===== src/rtl/pipe_stage_skid.sv =====
// Generic valid/ready pipeline stage register with a 2-entry skid buffer.
// Optional perf counters enabled by defining PIPE_STAGE_SKID_PERF_EN.
module pipe_stage_skid #(
  parameter int unsigned          DATA_W   = 64,
  parameter logic [DATA_W-1:0]    RST_DATA = {DATA_W{1'b0}},
  parameter int unsigned          CNT_W    = 32
) (
  input  logic              clk,
  input  logic              rst,
  input  logic              flush,
  input  logic              in_valid,
  input  logic [DATA_W-1:0] in_data,
  output logic              in_ready,
  output logic              out_valid,
  output logic [DATA_W-1:0] out_data,
  input  logic              out_ready
`ifdef PIPE_STAGE_SKID_PERF_EN
  ,
  output logic [CNT_W-1:0]  stall_cnt,
  output logic [CNT_W-1:0]  flush_cnt
`endif
);

  logic              r_out_valid;
  logic [DATA_W-1:0] r_out_data;
  logic              r_skid_valid;
  logic [DATA_W-1:0] r_skid_data;

  logic w_in_ready;
  logic w_in_fire;

  assign w_in_ready = !r_skid_valid;
  assign w_in_fire  = in_valid && w_in_ready;

  assign in_ready  = w_in_ready;
  assign out_valid = r_out_valid;
  assign out_data  = r_out_data;

  // skid occupancy wins, then empty main, then drain, then overflow into skid
  always_ff @(posedge clk or posedge rst) begin
    if (rst) begin
      r_out_valid  <= 1'b0;
      r_out_data   <= RST_DATA;
      r_skid_valid <= 1'b0;
      r_skid_data  <= RST_DATA;
    end else if (flush) begin
      r_out_valid  <= 1'b0;
      r_out_data   <= RST_DATA;
      r_skid_valid <= 1'b0;
      r_skid_data  <= RST_DATA;
    end else if (r_skid_valid) begin
      if (out_ready) begin
        r_out_data   <= r_skid_data;
        r_skid_valid <= 1'b0;
      end
    end else if (!r_out_valid) begin
      if (w_in_fire) begin
        r_out_data  <= in_data;
        r_out_valid <= 1'b1;
      end
    end else if (out_ready) begin
      if (w_in_fire) begin
        r_out_data <= in_data;
      end else begin
        r_out_valid <= 1'b0;
      end
    end else if (w_in_fire) begin
      r_skid_data  <= in_data;
      r_skid_valid <= 1'b1;
    end
  end

`ifdef PIPE_STAGE_SKID_PERF_EN
  logic [CNT_W-1:0] r_stall_cnt;
  logic [CNT_W-1:0] r_flush_cnt;
  logic             w_stall;

  assign w_stall   = r_out_valid && !out_ready && !flush;
  assign stall_cnt = r_stall_cnt;
  assign flush_cnt = r_flush_cnt;

  always_ff @(posedge clk or posedge rst) begin
    if (rst) begin
      r_stall_cnt <= '0;
      r_flush_cnt <= '0;
    end else begin
      if (w_stall && (r_stall_cnt != '1))
        r_stall_cnt <= r_stall_cnt + 1'b1;
      if (flush && (r_flush_cnt != '1))
        r_flush_cnt <= r_flush_cnt + 1'b1;
    end
  end
`endif

endmodule


===== config.mk =====
export PLATFORM = ihp-sg13g2
export DESIGN_NAME = pipe_stage_skid
export DESIGN_NICKNAME = d
export VERILOG_FILES = /design/src/rtl/pipe_stage_skid.sv
export SDC_FILE = /design/constraint.sdc
export NUM_CORES = 1
export LEC_CHECK = 0
export BUFFER_PORTS_ARGS = -buffer_cell sg13g2_buf_1
export CAP_MARGIN = 25
export CORE_MARGIN = 22
export CORE_UTILIZATION = 38
export DETAILED_ROUTE_END_ITERATION = 8
export GPL_TIMING_DRIVEN = 0
export PLACE_DENSITY = 0.61
export SLEW_MARGIN = 20
export SYNTH_ARGS = -nofsm -noshare
export SYNTH_HDL_FRONTEND = slang
export SYNTH_SLANG_ARGS = --single-unit

===== constraint.sdc =====
create_clock -name clk -period 4.15 [get_ports clk]
set_input_delay 0.83 -clock clk [delete_from_list [all_inputs] [get_ports clk]]
set_output_delay 0.83 -clock clk [all_outputs]
set_load 0.1 [all_outputs]

======== Yosys cells after proc, flatten, opt, wreduce, memory -nomap -nowiden ========
Index checks and enable logic that the tools add are counted.
storage, ports and cells
  flip-flop bits (word level) ............. 130
  bits in latches ......................... 0
  RAM bits ................................ 0
  memory bits (read-only) ................. 0
  bits of input ports ..................... 69
  output and inout bits ................... 66
  memories ................................ 0
operators by class
  add/sub/neg operators ................... 0
  multipliers ............................. 0
  divide/modulo/power cells ............... 0
  $lt $le $gt $ge ......................... 0
  equality and inequality tests ........... 4
  shifts and indexed selects .............. 0
  multiplexer cells ....................... 21
  bitwise gates (word level) .............. 0
  reduce and logical (&&, ||, !) cells .... 6
operator list
  kind                  number
  $mux W64              11
  $mux W1               10
  $ne A3 B3 Y1 const B  2
  $ne A2 B2 Y1 const B  2
  $reduce_and A4 Y1     1
  $reduce_bool A2 Y1    2
  $reduce_and A2 Y1     1
  $logic_and A1 B1 Y1   1
  $logic_not A1 Y1      1

======== Depth between registers and ports, before layout ========
Gate-level depths: netlist of the first run.
  word-level depth ........................ 7
  mapped depth ............................ 7
  depth with buffers taken out ............ 3

======== Worst setup path after synthesis of the first run ========
OpenSTA, ideal clock, no wires.
  path kind ............................... register -> output
  from .................................... register r_skid_valid
  to ...................................... output in_ready
  arrival time ............................ 0.809 ns
  setup slack ............................. 2.511 ns
  stages on the path, launching flop included .. 5
  buffers on the path ..................... 3
  path through ............................ dfrbpq_1 > buf_16 > buf_8 > buf_1 > inv_1
on the way
  cells in the longest elaborated chain, start to end .. 1
RTL lines
  item                    line  source
  start, declared         26    logic r_skid_valid;
  start signal, assigned  44    r_skid_valid <= 1'b0;
  start signal, assigned  49    r_skid_valid <= 1'b0;
  start signal, assigned  54    r_skid_valid <= 1'b0;
  $logic_not A1 Y1        32    assign w_in_ready = !r_skid_valid;
  end, declared           13    output logic in_ready,
Every way passes these cells.

======== Worst setup path in the final report of the first run ========
Same ends and word-level chain as after synthesis.

==> results.md, run 1 <==
- Yosys top cell by area: dfrbpq_1
- Crit Path Category: reg2out
- Nets: 1,038
- Synth cell types: 22
- Worst r2r src: r_skid_valid
- Tot GR Track Use: 0.0890
- Vias in the first global route: 6,963
- Max_slew headroom: 0.811
- CORE AREA: 32,100 um2
- Worst-Margin Slew: 473 ps
- Post-layout util: 0.489
- VDD IR-drop max: 4.36 mV
- Port-buffer cells: 132
- Sink Count: 130
- Vias/cell: 6.66
- IO Pins: 135
- Tcrit/Tclk final: 0.607
- Die Wd: 225 um
- Largest family of logic cells by synthesized area: compound AO/OA/AOI/OAI gates
- Cells after DPL: 918
- Crit path to: in_ready
- Mapped Nets: 750
- Crit. End Element: primary output
- Sequential share of the synthesized area: 0.510
- Reg2Reg Depth: 10
- Post-CTS resize count: 0
- Antenna diode count: 0
- Max-fanout violation count: 1
- Setup TNS: 0 ps
- DRT antenna net count: 0
- Cell Rows: 47
- Average wire per standard cell: 34.9 um
- Syn avg cell area: 18.3 um2
- Power per Cell Area: 244 nW/um2
- Leakage Power: 1120 nW
- Post-route setup slack: 1630 ps
- Root buffer cell: buf_8
- Hold Fails Final Rpt: 0
- Status: finished with violations
- CP Launch Point: r_skid_valid
- Final Critical Period: 2520 ps
- Initial antenna violation count: 0
- Routed wl Metal4: 900 um
- Simple-gate portion of the synthesized area: 0.154
- Synth area leaders: dfrbpq_1 51%, a221oi_1 7.4%, a21o_1 6.5%, nand3b_1 6.5%, a21oi_1 4.7%
- Unrepaired setup endpoints after global routing: false
- Failing checks: max-fanout violations
- Post-synth top area share: 0.510
- Metal3 wire len: 15,500 um
- Starting density of the core: 0.389
- Global-route wire length before repair: 50,800 um
- Drt first pass iters: 5
- Drt initial violations: 420
- Max_cap viols: 0
- Post-synthesis mux area share: 0
- Main synth FF type: dfrbpq_1
- XOR/XNOR share of the synthesized area: 0
- Worst Hold Class: reg2reg
- Skew final: 5.83 ps
- Post-Layout Cell Count: 969
- Post-CTS setup repair buffer count: 0
- Arrival time at the worst endpoint: 1690 ps
- Mapped cell area: 12,500 um2
- Final setup vio count: 0
- Layout cell share with drive strength beyond 1: 0.106
- Clock latency at the later pin of the worst-skew pair: 370 ps
- Final Max Tran Viols: 0
- H-tree lvl count: 5
- DIE AREA: 50,800 um2
- Most frequent cell after synthesis: dfrbpq_1
- CP required: 3320 ps
- Area fraction in compound gates after synthesis: 0.236
- DR top layer: Metal5
- CP Max Fanout: 8
- Clk buf depth: 3
- P&R area growth vs syn: 25.9%
- # DRC: 0
- Yosys warns: 1
- TritonCTS clock tree: built
- Synthesized instance count: 681
- Total wire length: 33,800 um
- Largest net degree at the start of global routing: 17
- Reg clk slew, reported paths: 20 ps
- Reg2Reg Setup Slack: 2250 ps
- Hold buffers post-CTS: 0
- Most instantiated cells after synthesis: 130 x dfrbpq_1, 65 x a21oi_1, 65 x o21ai_1
- Synth Register Bits: 130
- Hpwl dp: 25,900 um
- Placement Setup Slack: 1910 ps
- CP Launch Type: flip-flop
- Metal2 WL: 17,300 um
- Via count: 6,449
- Die height: 225 um
- Fmax: 397 MHz
- CTS Buf Count: 49
- GRT overflow: 0
- Tap Cells: 0
- Routability Congestion: 0.543
- Critical R2R Capture: out_data[26]
==> stage by stage <==
| step | hold WS, ps | power [mW] | cell area (um2) |
|---|---|---|---|
| after global routing | 311 | 3.95 | 15700 |
| after CTS | 304 | 3.85 | 15700 |
| after floorplan | 285 | 2.11 | 12500 |
| after global placement | 293 | 2.22 | 13500 |
| after detailed placement | 297 | 2.24 | 14200 |
| final | 303 | 3.84 | 15700 |
==> routing by layer <==
metal | up-vias | global-route usage
Metal5 | - | 0
Metal4 | 8 | 0.00182
Metal3 | 163 | 0.145
Metal2 | 3058 | 0.217
Metal1 | 3220 | -
==> area by class of cell <==
type	count	area [um2]
Clock inverter	2	10.9
Inverter	3	18.1
Clock buffer	49	1500
Sequential cell	130	6370
Fill cell	1906	16400
Timing Repair Buffer	237	1720
Multi-Input combinational cell	460	4870
Buffer	88	1230
==> layout by cell type, fill, tap and decap left out, types with 42 or more instances in the layout <==
| cell | Yosys | layout |
|---|---|---|
| buf_8 | 9 | 42 |
| dfrbpq_1 | 130 | 130 |
| buf_1 | 36 | 273 |
| nand3_1 | 64 | 64 |
| a21oi_1 | 65 | 65 |
| nand2_1 | 64 | 64 |
| a221oi_1 | 64 | 64 |
| o21ai_1 | 65 | 65 |
| a21o_1 | 64 | 64 |
| nand3b_1 | 64 | 64 |
==> cells by family after synthesis <==
kind of cell / count (synthesis)
DFF: 130
AOI/OAI and AO/OA: 260
buffers and inverters: 91
and+or+nand+nor: 200
==> sequential cells by signal (all words and copies together), names as in the netlist <==
register      flops
out_data         64
out_valid         1
r_skid_data      64
r_skid_valid      1
==> worst max-delay path: stages, from the launching register on <==
cell and delay [ps]:
dfrbpq_1 210, buf_16 90, buf_1 170, buf_8 130
buf_1 220, buf_1 160, inv_1 40, buf_1 290
==> worst min path at each step <==
stage / from / to / depth (start not counted)
2_1_floorplan: r_skid_data[0] / r_skid_data[0] / 2
3_3_place_gp: r_skid_data[0] / r_skid_data[0] / 2
3_5_place_dp: r_skid_data[8] / r_skid_data[8] / 2
4_1_cts: r_skid_data[8] / r_skid_data[8] / 2
5_1_grt: out_data[6] / out_data[6] / 1
6_report: out_data[18] / out_data[18] / 1
==> power breakdown <==
group          total [mW]  switching (mW)  internal [mW]
clock                1.62           0.476           1.14
sequential           1.79          0.0174           1.77
combinational       0.435           0.309          0.126
total                3.84           0.802           3.04
Note: power is estimated with default switching activity, not from simulation.
==> run 2: changes to the inputs <==
--- a/config.mk
+++ b/config.mk
@@ -11,7 +11,7 @@
 export CORE_UTILIZATION = 38
 export DETAILED_ROUTE_END_ITERATION = 8
 export GPL_TIMING_DRIVEN = 0
-export PLACE_DENSITY = 0.61
+export PLACE_DENSITY = 0.63
 export SLEW_MARGIN = 20
 export SYNTH_ARGS = -nofsm -noshare
 export SYNTH_HDL_FRONTEND = slang
==> constraint.sdc (replaced) <==
create_clock -name clk -period 2.2 [get_ports clk]
set_input_delay 0.44 -clock clk [delete_from_list [all_inputs] [get_ports clk]]
set_output_delay 0.44 -clock clk [all_outputs]
set_load 0.1 [all_outputs]
==> results.md, run 2 (synthesized netlist as in run 1, its figures left out) <==
- Metal3 wire len: 16,100 um
- Hpwl dp: 26,100 um
- Clock latency at the later pin of the worst-skew pair: 370 ps
- Max_slew headroom: 0.807
- Global-route wire length before repair: 51,500 um
- Arrival time at the worst endpoint: 1600 ps
- Status: finished with violations
- Drt first pass iters: 7
- Average wire per standard cell: 35.1 um
- Filler Cell Count: 1,877
- Final setup vio count: 0
- Failing checks: max-fanout violations
- VDD IR-drop max: 6.74 mV
- DR top layer: Metal5
- Vias/cell: 6.74
- Buf/Inv on CP: 7
- Initial antenna violation count: 0
- CP Max Fanout: 8
- FF+latch area: 6370 um2
- Via count: 6,548
- Crit path max-delay cell type: buf_1
- Skew final: 5.21 ps
- TritonCTS clock tree: built
- P&R area growth vs syn: 26.0%
- Crit Path Category: reg2out
- Routed wl Metal4: 1010 um
- Drt initial violations: 428
- IO Pins: 135
- Vias in the first global route: 6,964
- Max_cap viols: 0
- Critical path's most frequent cell: buf_1
- GRT overflow: 0
- Unrepaired setup endpoints after global routing: false
- Sink Count: 130
- Gate power share: 0.114
- Internal: 5.73 mW
- Net Sw Power: 1.50 mW
- Tot GR Track Use: 0.0899
- Root buffer cell: buf_8
- Metal2 WL: 16,900 um
- Clk buf depth: 3
- DIE AREA: 50,800 um2
- CORE AREA: 32,100 um2
- Final Critical Period: 2040 ps
- Post-layout util: 0.490
- Switching Fraction: 0.208
- Hold Fails Final Rpt: 0
- Total wire length: 34,100 um
- H-tree lvl count: 5
- CP peak stage delay: 220 ps
- Commonest non-fill, non-tap cell in the layout: buf_1
- Smallest hold slack: 255 ps
- Area taken by multi-input logic gates: 4870 um2
- Antenna diode count: 0
- CP required: 1760 ps
- Starting density of the core: 0.389
- Layout cell share with drive strength beyond 1: 0.108
- Hold buffers post-CTS: 0
- Max-fanout violation count: 1
- Fmax: 489 MHz
- CTS Buf Count: 49
- Die height: 225 um
- Leakage Power: 1130 nW
- Power per Cell Area: 459 nW/um2
- Tcrit/Tclk final: 0.929
- Final Max Tran Viols: 0
- Worst-Margin Slew: 484 ps
- Clk network pwr share: 0.421
- Tap Cells: 0
- Largest net degree at the start of global routing: 17
- CP Launch Type: flip-flop
- Cell Rows: 47
- Port-buffer cells: 132
- CP Cell Sequence: buf_16, buf_1, buf_8, buf_1, buf_1, inv_1, buf_2
- Routability Congestion: 0.542
- DRT antenna net count: 0
- Commonest cells after routing, fill and taps aside: 274 x buf_1, 130 x dfrbpq_1, 65 x o21ai_1, 65 x a21oi_1
- Flop pwr share: 0.466
- Worst path top cell family by delay: buffers and inverters
- Reg clk slew, reported paths: 20 ps
- Die Wd: 225 um
- # DRC: 0
- Crit. End Element: primary output
- Nets: 1,040
- Worst Hold Class: in2reg
## run 2: changes by cell type in the layout (fill, tap and decap cells not counted), sizes merged
cell	previous run	this run
buf	374	376
## run 2: cell type report
class	instances	area share
Timing Repair Buffer	239	0.110
Sequential cell	130	0.404
Clock buffer	49	0.0955
Multi-Input combinational cell	460	0.309
Inverter	3	0.00127
Buffer	88	0.0783
Clock inverter	2	0.000691
## run 2: per-stage QoR
step                area (um2)  setup slack, ps  setup TNS [ps]  cells  total power [mW]
floorplan                12500              415               0    681              3.97
global placement         13500             -202          -19810    813              4.17
detailed placement       14200              268               0    920              4.22
CTS                      15700             87.1               0    971              7.26
global route             15700             4.40               0    971              7.44
finish                   15700              156               0    971              7.23
## run 2: path summary, 6_finish.rpt
check                              from               to  slack, ps  cells after the start
setup / recovery           r_skid_valid         in_ready        160                      7
hold / removal              in_data[41]  r_skid_data[41]        250                      3
setup reg to reg           r_skid_valid      out_data[3]        270                     10
hold reg to reg            out_data[52]     out_data[52]        300                      1
max in group asynchronous           rst     out_data[24]        960                      6
min in group asynchronous           rst   r_skid_data[9]        500                      3
## run 2: metal layers
| metal | vias to the layer above | track usage |
|---|---|---|
| Metal4 | 4 | 0.000173 |
| Metal2 | 3144 | 0.218 |
| Metal5 | - | 0 |
| Metal1 | 3219 | - |
| Metal3 | 181 | 0.148 |
## run 2: power groups by stage
stage          Clock, mW  Sequential, mW  Combinational [mW]
2_1_floorplan          0            3.66               0.311
3_3_place_gp           0            3.40               0.769
3_5_place_dp           0            3.39               0.825
4_1_cts             3.06            3.37               0.829
5_1_grt             3.19            3.37               0.878
6_report            3.04            3.37               0.824
## run 2: repair_timing
action                                  CTS  global route
gates resized for setup                   1             0
endpoints found under the setup margin    1             0
setup buffers                             0             0
## run 2: worst reg2reg max path, delay by kind of cell (launching register included)
| family | cells | stage delay [ps] |
|---|---|---|
| buf+inv | 7 | 1190 |
| simple gates | 1 | 130 |
| compound gates | 2 | 290 |
| flops | 1 | 210 |
